`config.mk`:
```
export PLATFORM = ihp-sg13g2
export DESIGN_NAME = float_mult_pipe_flat
export DESIGN_NICKNAME = d
export VERILOG_FILES = /design/src/rtl/fp_pkg.sv /design/src/rtl/float_mult_pipe_if.sv /design/src/rtl/fp_round_rne.sv /design/src/rtl/float_mult_pipe.sv /design/src/flat_wrapper.sv
export SDC_FILE = /design/constraint.sdc
export NUM_CORES = 1
export LEC_CHECK = 0
export BUFFER_PORTS_ARGS = -buffer_cell sg13g2_buf_2
export CORE_MARGIN = 30
export CORE_UTILIZATION = 45
export CTS_BUF_LIST = sg13g2_buf_16
export DETAILED_ROUTE_END_ITERATION = 10
export GPL_ROUTABILITY_DRIVEN = 1
export MAX_ROUTING_LAYER = Metal4
export PLACE_DENSITY = 0.64
export RECOVER_POWER = 25
export SLEW_MARGIN = 15
export SYNTH_ARGS = -nofsm -noshare
export SYNTH_HDL_FRONTEND = slang
export SYNTH_SLANG_ARGS = --single-unit
```
`constraint.sdc`:
```
create_clock -name clk -period 3.2 [get_ports clk]
set_input_delay 0.16 -clock clk [delete_from_list [all_inputs] [get_ports clk]]
set_output_delay 0.16 -clock clk [all_outputs]
set_load 0.02 [all_outputs]
```
`src/rtl/fp_pkg.sv`:
```
// Shared helpers for the small-float formats: operand classes, result kinds,
// flag bit positions and the bias/max-exponent derivations.
package fp_pkg;

  typedef enum logic [1:0] {
    ZERO = 2'd0,
    NORM = 2'd1,
    INF  = 2'd2
  } cls_e;

  // Outcome of a multiply once both operand classes are known.
  typedef enum logic [1:0] {
    K_NUM  = 2'd0,
    K_ZERO = 2'd1,
    K_INF  = 2'd2,
    K_NAN  = 2'd3
  } kind_e;

  localparam int FLAG_INV = 2;
  localparam int FLAG_OVF = 1;
  localparam int FLAG_UNF = 0;

  function automatic int fp_bias(input int exp_w);
    return (1 << (exp_w - 1)) - 1;
  endfunction

  function automatic int fp_emax(input int exp_w);
    return (1 << exp_w) - 1;
  endfunction

  function automatic cls_e fp_classify(input int e, input int emax);
    if (e == 0) return ZERO;
    if (e == emax) return INF;
    return NORM;
  endfunction

endpackage

```
`src/rtl/float_mult_pipe_if.sv`:
```
// Operand/result streams of the pipelined float multiplier.
interface float_mult_pipe_if #(
  parameter int EXP_W = 4,
  parameter int MAN_W = 8
);
  localparam int W = 1 + EXP_W + MAN_W;

  // A beat moves only in a cycle where valid and ready are both high; the
  // producer holds valid and data steady until that cycle.
  logic         in_valid;
  logic         in_ready;
  logic [W-1:0] a;
  logic [W-1:0] b;
  logic         out_valid;
  logic         out_ready;
  logic [W-1:0] result;
  logic [2:0]   flags;

  modport master (
    output in_valid, a, b, out_ready,
    input  in_ready, out_valid, result, flags
  );

  modport slave (
    input  in_valid, a, b, out_ready,
    output in_ready, out_valid, result, flags
  );
endinterface

```
`src/rtl/fp_round_rne.sv`:
```
// Round-to-nearest-even of a mantissa given guard and sticky; carry means the
// mantissa wrapped to zero and the exponent must be bumped.
module fp_round_rne #(
  parameter int MAN_W = 8
) (
  input  logic [MAN_W-1:0] man,
  input  logic             guard,
  input  logic             sticky,
  output logic [MAN_W-1:0] man_out,
  output logic             carry
);
  logic up;

  assign up = guard & (sticky | man[0]);
  assign {carry, man_out} = {1'b0, man} + (MAN_W + 1)'(up);
endmodule

```
`src/rtl/float_mult_pipe.sv`:
```
// Three-stage float multiplier: S1 classify/multiply, S2 normalise/round,
// S3 range-check/pack into the output register.
module float_mult_pipe
  import fp_pkg::*;
#(
  parameter int EXP_W = 4,
  parameter int MAN_W = 8
) (
  input logic              clk,
  input logic              rst_n,
  float_mult_pipe_if.slave bus
);
  localparam int W    = 1 + EXP_W + MAN_W;
  localparam int BIAS = fp_bias(EXP_W);
  localparam int EMAX = fp_emax(EXP_W);
  localparam int PW   = 2 * (MAN_W + 1);
  localparam int XW   = EXP_W + 2;

  localparam logic signed [XW-1:0] EMAX_X   = XW'(EMAX);
  localparam logic signed [XW-1:0] EXP_ZERO = '0;
  localparam logic [MAN_W-1:0]     NAN_MAN  = {1'b1, {(MAN_W-1){1'b0}}};

  logic adv;
  assign adv          = !bus.out_valid || bus.out_ready;
  assign bus.in_ready = adv;

  // ---------------- S1: unpack, classify, multiply
  logic             sa, sb;
  logic [EXP_W-1:0] ea, eb;
  logic [MAN_W-1:0] ma, mb;
  cls_e             ca, cb;
  kind_e            kind1;
  logic [PW-1:0]    prod1;
  logic signed [XW-1:0] exp1;

  assign {sa, ea, ma} = bus.a;
  assign {sb, eb, mb} = bus.b;
  assign ca    = fp_classify(32'(ea), EMAX);
  assign cb    = fp_classify(32'(eb), EMAX);
  assign prod1 = PW'({1'b1, ma}) * PW'({1'b1, mb});
  assign exp1  = $signed(XW'(ea)) + $signed(XW'(eb)) - EXP_ZERO - XW'(BIAS);

  always_comb begin
    kind1 = K_NUM;
    if ((ca == ZERO && cb == INF) || (ca == INF && cb == ZERO)) kind1 = K_NAN;
    else if (ca == INF || cb == INF)                           kind1 = K_INF;
    else if (ca == ZERO || cb == ZERO)                         kind1 = K_ZERO;
  end

  logic                 s1_valid;
  kind_e                s1_kind;
  logic                 s1_sign;
  logic [PW-1:0]        s1_prod;
  logic signed [XW-1:0] s1_exp;

  // ---------------- S2: normalise and round
  logic [PW-2:0]        norm;
  logic [MAN_W-1:0]     man_r;
  logic                 carry;
  logic [XW-1:0]        inc2;
  logic signed [XW-1:0] exp2;

  // Product lies in [1,4); dropping the leading one leaves mantissa, guard, sticky.
  assign norm = s1_prod[PW-1] ? s1_prod[PW-2:0] : {s1_prod[PW-3:0], 1'b0};

  fp_round_rne #(.MAN_W(MAN_W)) u_round (
    .man     (norm[PW-2 -: MAN_W]),
    .guard   (norm[PW-2-MAN_W]),
    .sticky  (|norm[PW-3-MAN_W:0]),
    .man_out (man_r),
    .carry   (carry)
  );

  assign inc2 = XW'(s1_prod[PW-1]) + XW'(carry);
  assign exp2 = s1_exp + $signed(inc2);

  logic                 s2_valid;
  kind_e                s2_kind;
  logic                 s2_sign;
  logic [MAN_W-1:0]     s2_man;
  logic signed [XW-1:0] s2_exp;

  // ---------------- S3: range check and pack
  logic [W-1:0] res3;
  logic [2:0]   flg3;

  always_comb begin
    res3 = {s2_sign, s2_exp[EXP_W-1:0], s2_man};
    flg3 = '0;
    case (s2_kind)
      K_ZERO: res3 = {s2_sign, {EXP_W{1'b0}}, {MAN_W{1'b0}}};
      K_INF:  res3 = {s2_sign, {EXP_W{1'b1}}, {MAN_W{1'b0}}};
      K_NAN: begin
        res3           = {1'b0, {EXP_W{1'b1}}, NAN_MAN};
        flg3[FLAG_INV] = 1'b1;
      end
      default: begin
        if (s2_exp >= EMAX_X) begin
          res3           = {s2_sign, {EXP_W{1'b1}}, {MAN_W{1'b0}}};
          flg3[FLAG_OVF] = 1'b1;
        end else if (s2_exp <= EXP_ZERO) begin
          res3           = {s2_sign, {EXP_W{1'b0}}, {MAN_W{1'b0}}};
          flg3[FLAG_UNF] = 1'b1;
        end
      end
    endcase
  end

  // ---------------- control and output registers
  always_ff @(posedge clk or negedge rst_n) begin
    if (!rst_n) begin
      s1_valid      <= 1'b0;
      s2_valid      <= 1'b0;
      bus.out_valid <= 1'b0;
      bus.result    <= '0;
      bus.flags     <= '0;
    end else if (adv) begin
      s1_valid      <= bus.in_valid;
      s2_valid      <= s1_valid;
      bus.out_valid <= s2_valid;
      bus.result    <= res3;
      bus.flags     <= flg3;
    end
  end

  // Datapath stage registers carry no reset; the valid bits qualify them.
  always_ff @(posedge clk) begin
    if (adv) begin
      s1_kind <= kind1;
      s1_sign <= sa ^ sb;
      s1_prod <= prod1;
      s1_exp  <= exp1;
      s2_kind <= s1_kind;
      s2_sign <= s1_sign;
      s2_man  <= man_r;
      s2_exp  <= exp2;
    end
  end
endmodule

```
`src/flat_wrapper.sv`:
```
// flat-port wrapper written by rule: the top's interface ports become plain ports
module float_mult_pipe_flat import fp_pkg::*;
#(
  parameter int EXP_W = 4,
  parameter int MAN_W = 8
)
  (clk, rst_n, bus_in_valid, bus_a, bus_b, bus_out_ready, bus_in_ready, bus_out_valid, bus_result, bus_flags);
  float_mult_pipe_if #(.EXP_W(EXP_W), .MAN_W(MAN_W)) bus_i ();
  input logic clk;
  input logic rst_n;
  input wire logic [$bits(bus_i.in_valid)-1:0] bus_in_valid;
  input wire logic [$bits(bus_i.a)-1:0] bus_a;
  input wire logic [$bits(bus_i.b)-1:0] bus_b;
  input wire logic [$bits(bus_i.out_ready)-1:0] bus_out_ready;
  output wire logic [$bits(bus_i.in_ready)-1:0] bus_in_ready;
  output wire logic [$bits(bus_i.out_valid)-1:0] bus_out_valid;
  output wire logic [$bits(bus_i.result)-1:0] bus_result;
  output wire logic [$bits(bus_i.flags)-1:0] bus_flags;
  assign bus_i.in_valid = bus_in_valid;
  assign bus_i.a = bus_a;
  assign bus_i.b = bus_b;
  assign bus_i.out_ready = bus_out_ready;
  assign bus_in_ready = bus_i.in_ready;
  assign bus_out_valid = bus_i.out_valid;
  assign bus_result = bus_i.result;
  assign bus_flags = bus_i.flags;
  float_mult_pipe #(.EXP_W(EXP_W), .MAN_W(MAN_W)) u_core (.clk(clk), .rst_n(rst_n), .bus(bus_i));
endmodule
```
==> results of run 1 <==
[routing by layer]
metal   vias up  global-route usage, %  routed length (microns)
Metal4        0                      0                      572
Metal2     2932                   14.5                    11800
Metal3      113                   9.30                     9870
Metal5        -                      -                        0
Metal1     3609                      -                        -
[power breakdown]
group	total [W]	internal (W)	switching, W
clock	0.00103	0.000765	0.000269
sequential	0.00164	0.00149	0.000143
combinational	0.00146	0.000642	0.000816
[Yosys cell counts]
cell | number | area share [%]
o21ai_1 | 130 | 9.6
nand2_1 | 124 | 7.3
xnor2_1 | 81 | 9.6
a21oi_1 | 74 | 5.5
buf_1 | 68 | 4.0
dfrbpq_1 | 63 | 25
nor2_1 | 60 | 3.5
inv_1 | 42 | 1.9
xor2_1 | 38 | 4.5
nand3_1 | 35 | 2.6
a22oi_1 | 34 | 3.0
a21o_1 | 28 | 2.9
and2_1 | 27 | 2.0
nor2b_1 | 25 | 1.8
nand2b_1 | 23 | 1.7
nor3_1 | 23 | 1.7
or2_1 | 22 | 1.6
a221oi_1 | 18 | 2.1
nand4_1 | 16 | 1.4
buf_2 | 14 | 1.0
mux2_1 | 12 | 1.8
buf_4 | 8 | 0.94
nand3b_1 | 6 | 0.62
nor4_1 | 6 | 0.53
and3_1 | 5 | 0.52
or3_1 | 5 | 0.52
buf_8 | 4 | 0.77
and4_1 | 3 | 0.35
a21o_2 | 2 | 0.24
or4_1 | 2 | 0.24
inv_2 | 1 | 0.059
mux4_1 | 1 | 0.31
nand2_2 | 1 | 0.088
nor2_2 | 1 | 0.088
nor3_2 | 1 | 0.13
tiehi | 1 | 0.059
[cell families after synthesis]
group	count (synthesis)	share of synthesized area [%]
AOI/OAI and AO/OA	286	23.3
xor gates and xnor gates	119	14.0
buffers and inverters	137	8.67
DFF	63	25.1
muxes	13	2.08
other	1	0.0590
and+or+nand+nor	385	26.8
[state kept, by name, summed over array words and instances, names as in the netlist]
register	count
u_core.s1_prod	18
u_core.bus.result	13
u_core.s2_man	8
u_core.s1_exp	6
u_core.s2_exp	6
u_core.bus.flags	3
u_core.s1_kind	2
u_core.s2_kind	2
u_core.bus.out_valid	1
u_core.s1_sign	1
u_core.s1_valid	1
u_core.s2_sign	1
u_core.s2_valid	1
[worst register-to-register path: stages (launching register included)]
cell and delay (ps):
dfrbpq_1 230, and2_1 140, and2_1 160, nand2_1 70
nor2_1 160, and2_1 180, nand2_1 70, nor2_1 170
and2_1 150, o21ai_1 80, a21oi_1 130, and2_1 150
nand3_1 100, xor2_1 110, o21ai_1 80
[cell type report]
class / instances / area, sq um / share of cell area, %
clock buffers: 17 / 771 / 5.68
clock inverters: 1 / 5.44 / 0.0401
multi-input cells: 803 / 8140 / 60.0
repair buffers: 129 / 1000 / 7.38
tie cells: 44 / 319 / 2.35
inverters: 43 / 236 / 1.74
flip-flops and latches: 63 / 3090 / 22.8
[worst paths after layout]
check	from	endpoint	slack (ps)
min in group asynchronous	rst_n	u_core.bus.out_valid	200
setup reg to reg	u_core.s1_prod[8]	u_core.s2_exp[5]	1070
hold / removal	bus_in_valid	u_core.s1_valid	150
setup / recovery	bus_a[2]	u_core.s1_prod[15]	390
max in group asynchronous	rst_n	u_core.bus.flags[0]	2470
hold reg to reg	u_core.bus.result[11]	u_core.bus.result[11]	280
[through the flow]
stage	worst slack, ps	instances
3_5_place_dp	199	1082
5_1_grt	141	1100
3_3_place_gp	234	1082
6_report	394	1100
4_1_cts	411	1100
2_1_floorplan	791	1047
==> run_results.csv, run 1 <==
group,metric,value,unit
worst_setup_path,reg2regPathDepth,14,
cells_and_area,nFillCells,1641,
clock_network,cts_tree,"done",
outcome,violations,"fanout limit",
cells_and_area,area_growth,10.2,%
cells_and_area,n_antenna_cell,0,
sta,fin_tns_setup,0,ps
sta,whs,146,ps
detailed_routing,wl_per_cell,20.3,microns
detailed_routing,antenna_left,0,
cells_and_area,most-common-layout-cells,"130 x o21ai_1, 124 x nand2_1, 93 x buf_1, 81 x xnor2_1, 74 x a21oi_1",
cells_and_area,fin_util,50.5,%
synth,netlist_area,12300,sq um
sta,tightest_slew,664,ps
worst_setup_path,cp_cell_sequence,"buf_2 > buf_1 > buf_1 > buf_1 > a22oi_1 > nand2b_1 > a221oi_1 > xor2_1 > nor2_1 > nor3_1 > o21ai_1 > xor2_1 > a221oi_1 > a22oi_1 > a22oi_1 > nor2_2 > a21o_2 > xnor2_1 > a21oi_1",
cells_and_area,layout_commonest_cell,"o21ai_1",
synth,synth_seq_cells,63,
global_route,grt_pass1_vias,6607,
synth,yosysWarnings,1,
floorplanning,fp.dieH,225,microns
worst_setup_path,slowest_stage,"xor2_1",
floorplanning,nWellTaps,0,
job,drv_cap,0,
detailed_routing,drt-vias-per-instance,6.05,
placement,place_hpwl,18.0,mm
sta,grt_setup_unrepaired,"false",
clock_network,cts_resized,0,
worst_setup_path,critPathRequiredTime,3280,ps
power_and_ir_drop,ir_worst_vdd,0.00411,V
sta,finalSetupViolCount,0,
sta,finalHoldViolCount,0,
hold_path,hp-class,"in -> reg",
floorplanning,chipWidth,225,microns
clock_network,h-tree-depth,4,
detailed_routing,drc,0,
clock_network,insertion_delay,210,ps
sta,skew,7.79,ps
clock_network,root_buffer,"buf_16",
global_route,grt_overflow,0,
cells_and_area,drive_above_1_share,5.36,%
worst_setup_path,end_kind,"flop",
synth,synthCells,1004,
placement,gp_congestion,0.635,
sta,drv_fanout,1,
detailed_routing,routed_wl,22.3,mm
clock_network,clock_sinks,63,
global_route,grt_max_degree,17,
detailed_routing,via_count,6654,
detailed_routing,dr.pass1.iters,5,
floorplanning,io_pins,48,
synth,ys_seq_area_share,25.1,%
placement,portBuffers,47,
sta,relSlewSlack,73.5,%
detailed_routing,dr.first_iter.drc_count,339,
clock_network,cts_hold_buf,0,
global_route,antenna_found_initial,0,
floorplanning,start_util,45.8,%
worst_setup_path,criticalPathCategory,"in -> reg",
clock_network,numCtsBuffers,17,
sta,post-route-period-util,87.7,%
worst_setup_path,path_depth,19,
power_and_ir_drop,powerDensity,304,nW/um^2
global_route,grtUsageTotal,8.03,%
worst_setup_path,path_delay_family,"compound AO/OA/AOI/OAI gates",
synth,syn_area_per_cell,12.3,sq um
sta,fmax,0.356,GHz
clock_network,cts_setup_buffers,0,
sta,drv_slew,0,
outcome,status,"finished, violations left",
power_and_ir_drop,leakage,890,nW
clock_network,cts.clk_slew.worst_paths,20,ps
placement,postPlaceCellArea,12800,sq um
sta,period_needed,2810,ps
cells_and_area,fin_nets,1131,
global_route,grt_pass1_wl,37.2,mm
worst_setup_path,crit_fanout,8,
synth,yosysUniqueCellTypes,36,
worst_setup_path,cp_slowest_stage_delay,310,ps
cells_and_area,stdcell_area,13600,sq um
worst_setup_path,cp_num_buf_inv,4,
hold_path,hold_path_depth,2,
floorplanning,fp-row-count,43,
floorplanning,placeableCoreArea,26800,sq um
clock_network,cts_max_path_buffers,2,
worst_setup_path,worstPathArrival,2890,ps
floorplanning,fp.dieArea,50800,sq um
worst_setup_path,start_kind,"primary input",
power_and_ir_drop,finalPower,0.00413,W
Power figures use the tool's default switching activity.
==> run 2: changes to the inputs <==
==> constraint.sdc (replaced) <==
create_clock -name clk -period 3.2 [get_ports clk]
set_input_delay 0.32 -clock clk [delete_from_list [all_inputs] [get_ports clk]]
set_output_delay 0.32 -clock clk [all_outputs]
set_load 0.02 [all_outputs]
==> run_results.csv, run 2 (synthesized netlist as in run 1, its figures left out) <==
group,metric,value,unit
sta,drv_fanout,1,
worst_setup_path,critPathRequiredTime,3280,ps
hold_path,hold_path_depth,2,
sta,finalSetupViolCount,0,
clock_network,h-tree-depth,4,
clock_network,insertion_delay,220,ps
sta,whs,277,ps
clock_network,root_buffer,"buf_16",
cells_and_area,nFillCells,1656,
sta,grt_setup_unrepaired,"false",
power_and_ir_drop,switching_share,29.7,%
cells_and_area,area_growth,11.2,%
worst_setup_path,r2r_end,"u_core.s2_exp[5]",
cells_and_area,largest_register,"u_core.s1_prod",
sta,post-route-period-util,89.6,%
cells_and_area,largestRegisters,"u_core.s1_prod (18), u_core.bus.result (13), u_core.s2_man (8)",
sta,finalHoldViolCount,0,
power_and_ir_drop,switchingPower,0.00123,W
outcome,violations,"fanout limit",
sta,fmax,0.349,GHz
cells_and_area,stdcell_count,1112,
detailed_routing,antenna_left,0,
floorplanning,start_util,45.8,%
power_and_ir_drop,leakage,881,nW
clock_network,cts_hold_buf,0,
clock_network,numCtsBuffers,17,
detailed_routing,routed_wl,22.4,mm
hold_path,hp-class,"reg -> reg",
clock_network,cts_tree,"done",
sta,period_needed,2870,ps
cells_and_area,drive_above_1_share,6.47,%
sta,drv_slew,0,
sta,skew,15.0,ps
cells_and_area,most-common-layout-cells,"130 x o21ai_1, 124 x nand2_1, 92 x buf_1, 81 x xnor2_1, 74 x a21oi_1",
cells_and_area,layout_commonest_cell,"o21ai_1",
clock_network,clock_sinks,63,
job,drv_cap,0,
floorplanning,chipWidth,225,microns
global_route,grt_overflow,0,
placement,dp.cells,1094,
floorplanning,nWellTaps,0,
clock_network,cts.clk_slew.worst_paths,20,ps
clock_network,cts_max_path_buffers,2,
placement,gp_congestion,0.634,
placement,place_hpwl,18.1,mm
detailed_routing,via_count,6711,
worst_setup_path,worstPathArrival,2950,ps
floorplanning,io_pins,48,
worst_setup_path,r2r_setup_slack,1110,ps
power_and_ir_drop,p_comb_share,35.5,%
hold_path,hold_start,"u_core.s2_man[2]",
detailed_routing,wl_per_cell,20.2,microns
outcome,status,"finished, violations left",
detailed_routing,drc,0,
sta,relSlewSlack,73.0,%
global_route,grtUsageTotal,8.10,%
detailed_routing,dr.first_iter.drc_count,320,
cells_and_area,fin_util,51.0,%
detailed_routing,drt-vias-per-instance,6.04,
cells_and_area,n_antenna_cell,0,
worst_setup_path,rr_startpoint,"u_core.s1_prod[17]",
global_route,antenna_found_initial,0,
floorplanning,fp.dieH,225,microns
worst_setup_path,crit_fanout,8,
cells_and_area,largest_reg_flops,18,
global_route,grt_pass1_wl,37.5,mm
clock_network,cts_setup_buffers,0,
sta,tightest_slew,676,ps
worst_setup_path,start_kind,"primary input",
power_and_ir_drop,clkPwrFrac,25.0,%
cells_and_area,fin_nets,1143,
global_route,grt_pass1_vias,6597,
power_and_ir_drop,ir_worst_vdd,0.00771,V
worst_setup_path,end_kind,"flop",
power_and_ir_drop,powerDensity,303,nW/um^2
placement,portBuffers,47,
sta,fin_tns_setup,0,ps
clock_network,cts_resized,0,
floorplanning,placeableCoreArea,26800,sq um
power_and_ir_drop,p_int,0.00291,W
floorplanning,fp.dieArea,50800,sq um
worst_setup_path,reg2regPathDepth,14,
detailed_routing,dr.pass1.iters,4,
floorplanning,fp-row-count,43,
global_route,grt_max_degree,17,
hold_path,hold-path-endpoint,"u_core.bus.result[2]",
power_and_ir_drop,seqPwrFrac,39.4,%
worst_setup_path,criticalPathCategory,"in -> reg",
## run 2: cell count changes in the layout (fill, tap and decap cells not counted), sizes merged
cell  delta
buf     +12
## run 2: worst max-delay path: stages
cell      delay (ps)
buf_2             90
buf_2            130
buf_1            170
a22oi_1          110
o21ai_1          240
inv_1            100
nor4_1           220
a221oi_1          90
xnor2_1          170
nand3_1          150
nand2b_1          80
a21oi_1          130
a221oi_1         300
a21o_2           150
nand2_1          100
a221oi_1         190
xnor2_1          130
a21oi_1           70
## run 2: layout make-up
| class | instances | area, sq um | share of cell area [%] |
|---|---|---|---|
| Multi-Input combinational cell | 803 | 8140 | 59.5 |
| Sequential cell | 63 | 3090 | 22.6 |
| Timing Repair Buffer | 141 | 1120 | 8.17 |
| Clock buffer | 17 | 771 | 5.64 |
| Tie cell | 44 | 319 | 2.33 |
| Inverter | 43 | 236 | 1.72 |
| Clock inverter | 1 | 5.44 | 0.0398 |
## run 2: how the worst max path moves through the flow
stage	from	endpoint	slack (ps)	depth (start not counted)
floorplan	bus_a[4]	u_core.s1_prod[15]	630	18
global placement	bus_a[2]	u_core.s1_prod[15]	250	19
detailed placement	bus_a[1]	u_core.s1_prod[13]	130	18
CTS	bus_a[1]	u_core.s1_prod[13]	350	18
global route	bus_a[1]	u_core.s1_prod[13]	60	18
finish	bus_a[2]	u_core.s1_prod[13]	330	18
## run 2: layer usage
| metal | track usage, % | wire length [microns] |
|---|---|---|
| Metal4 | 0 | 450 |
| Metal5 | - | 0 |
| Metal2 | 14.7 | 12100 |
| Metal3 | 9.28 | 9930 |
## run 2: per-stage QoR
stage | cell area, sq um | setup slack [ps] | power (W)
2_1_floorplan | 12600 | 631 | 0.00282
3_3_place_gp | 12900 | 252 | 0.00311
3_5_place_dp | 12900 | 134 | 0.00313
4_1_cts | 13700 | 353 | 0.00419
5_1_grt | 13700 | 58.7 | 0.00441
6_report | 13700 | 333 | 0.00414
## run 2: power by group through the flow
stage               Clock [W]  Sequential, W  Combinational, W
finish                0.00104        0.00163           0.00147
global route          0.00109        0.00167           0.00166
CTS                   0.00105        0.00164           0.00149
detailed placement          0        0.00165           0.00149
global placement            0        0.00164           0.00147
floorplan                   0        0.00163           0.00119
==> run 3: changes to the inputs <==
==> constraint.sdc (replaced) <==
create_clock -name clk -period 3.3 [get_ports clk]
set_input_delay 0.33 -clock clk [delete_from_list [all_inputs] [get_ports clk]]
set_output_delay 0.33 -clock clk [all_outputs]
set_load 0.1 [all_outputs]
==> run_results.csv, run 3 (synthesized netlist as in run 1, its figures left out) <==
group,metric,value,unit
outcome,status,"finished, violations left",
outcome,violations,"fanout limit",
floorplanning,placeableCoreArea,26800,sq um
cells_and_area,fin_nets,1138,
floorplanning,start_util,45.8,%
floorplanning,nWellTaps,0,
power_and_ir_drop,ir_worst_vdd,0.00556,V
worst_setup_path,path_delay_family,"compound AO/OA/AOI/OAI gates",
clock_network,clock_sinks,63,
placement,dp.cells,1089,
cells_and_area,layout_commonest_cell,"o21ai_1",
clock_network,cts.clk_slew.worst_paths,20,ps
worst_setup_path,criticalPathCategory,"in -> reg",
worst_setup_path,cp_slowest_stage_delay,290,ps
detailed_routing,drc,0,
worst_setup_path,r2r_end,"u_core.s2_exp[5]",
global_route,grt_pass1_vias,6547,
floorplanning,fp-row-count,43,
sta,grt_setup_unrepaired,"false",
global_route,antenna_found_initial,0,
power_and_ir_drop,leakage,882,nW
worst_setup_path,critPathRequiredTime,3390,ps
power_and_ir_drop,powerDensity,311,nW/um^2
clock_network,numCtsBuffers,17,
sta,finalHoldViolCount,0,
detailed_routing,via_count,6606,
clock_network,cts_resized,0,
detailed_routing,metal2_length,11.6,mm
cells_and_area,largest_reg_flops,18,
placement,gp_congestion,0.631,
sta,tightest_slew,640,ps
cells_and_area,stdcell_count,1107,
worst_setup_path,r2r_setup_slack,1170,ps
sta,fin_tns_setup,0,ps
hold_path,hold-path-endpoint,"u_core.bus.result[4]",
worst_setup_path,start_kind,"primary input",
sta,finalSetupViolCount,0,
hold_path,hold_start,"u_core.s2_man[4]",
cells_and_area,drive_above_1_share,6.50,%
job,drv_cap,0,
worst_setup_path,cp_num_buf_inv,3,
clock_network,cts_max_path_buffers,2,
cells_and_area,nFillCells,1649,
floorplanning,chipWidth,225,microns
floorplanning,fp.dieArea,50800,sq um
worst_setup_path,crit_fanout,8,
worst_setup_path,end_kind,"flop",
clock_network,root_buffer,"buf_16",
cells_and_area,largestRegisters,"u_core.s1_prod (18), u_core.bus.result (13), u_core.s2_man (8)",
global_route,grt_pass1_wl,36.8,mm
global_route,grtUsageTotal,7.96,%
clock_network,cts_tree,"done",
detailed_routing,dr.pass1.iters,4,
global_route,grt_max_degree,17,
sta,fmax,0.354,GHz
sta,drv_fanout,1,
floorplanning,io_pins,48,
detailed_routing,route.metal3.wl,9.97,mm
hold_path,hp-class,"reg -> reg",
worst_setup_path,rr_startpoint,"u_core.s1_prod[8]",
detailed_routing,routed_wl,21.9,mm
placement,place_hpwl,17.9,mm
sta,period_needed,2820,ps
global_route,grt_overflow,0,
cells_and_area,largest_register,"u_core.s1_prod",
detailed_routing,dr.first_iter.drc_count,288,
sta,relSlewSlack,74.5,%
cells_and_area,most-common-layout-cells,"130 x o21ai_1, 124 x nand2_1, 87 x buf_1, 81 x xnor2_1, 74 x a21oi_1",
detailed_routing,antenna_left,0,
floorplanning,fp.dieH,225,microns
sta,post-route-period-util,85.6,%
worst_setup_path,cp_cell_sequence,"buf_2 > buf_1 > buf_1 > nand2b_1 > a21oi_1 > a21o_1 > a221oi_1 > xor2_1 > nor2_1 > nor3_1 > o21ai_1 > xor2_1 > a221oi_1 > a22oi_1 > a22oi_1 > nor2_2 > a21o_2 > xnor2_1 > a21oi_1",
clock_network,h-tree-depth,4,
cells_and_area,area_growth,10.8,%
clock_network,cts_setup_buffers,0,
worst_setup_path,reg2regPathDepth,14,
detailed_routing,highest_layer,"Metal4",
placement,portBuffers,47,
clock_network,cts_hold_buf,0,
detailed_routing,wl_metal4,369,microns
worst_setup_path,worstPathArrival,2910,ps
detailed_routing,wl_per_cell,19.8,microns
sta,drv_slew,0,
sta,skew,5.79,ps
clock_network,insertion_delay,210,ps
detailed_routing,drt-vias-per-instance,5.97,
cells_and_area,n_antenna_cell,0,
hold_path,hold_path_depth,2,
worst_setup_path,slowest_stage,"xor2_1",
run 3: cell count changes in the layout (fill, tap and decap cells not counted):
cell   before  now
buf_1      92   87
buf_2      48   49
buf_4       1    0
run 3: final cells by class:
cell class,instances,area [sq um],share of cell area (%)
tie,44,319,2.34
sequential,63,3090,22.6
inverter,43,236,1.73
timing repair buffer,136,1080,7.89
clock buffer,17,771,5.65
clock inverter,1,5.44,0.0399
multi-input combinational,803,8140,59.7
run 3: stage by stage:
stage	utilization (%)	area [sq um]	total power (W)	setup slack, ps	hold WS [ps]
final	50.8	13600	0.00425	477	279
after global routing	50.8	13600	0.00451	190	291
after CTS	50.9	13600	0.00429	501	279
after detailed placement	48.0	12900	0.00327	280	277
after global placement	48.0	12900	0.00325	339	274
after floorplan	-	12600	0.00297	711	262
run 3: worst max path at each step:
stage	startpoint	end	slack, ps	depth (start not counted)
finish	bus_a[2]	u_core.s1_prod[15]	480	19
global route	bus_a[0]	u_core.s1_prod[13]	190	19
CTS	bus_a[0]	u_core.s1_prod[13]	500	18
detailed placement	bus_a[0]	u_core.s1_prod[15]	280	19
global placement	bus_a[0]	u_core.s1_prod[15]	340	19
floorplan	bus_a[4]	u_core.s1_prod[15]	710	18
run 3: worst register-to-register path, delay by kind of cell (launching register included):
family / cells / stage delay [ps]
compound gates: 3 / 300
simple gates: 10 / 1350
flops: 1 / 230
xor+xnor: 1 / 110
run 3: routing by layer:
metal   GRT usage (%)  vias up
Metal5              -        -
Metal4         0.0683        0
Metal3           9.40       70
Metal2           14.0     2915
Metal1              -     3621
run 3: power breakdown:
part	switching [W]	internal, W
registers	0.000138	0.00145
logic	0.00102	0.000636
clock network	0.000259	0.000742
total	0.00142	0.00283
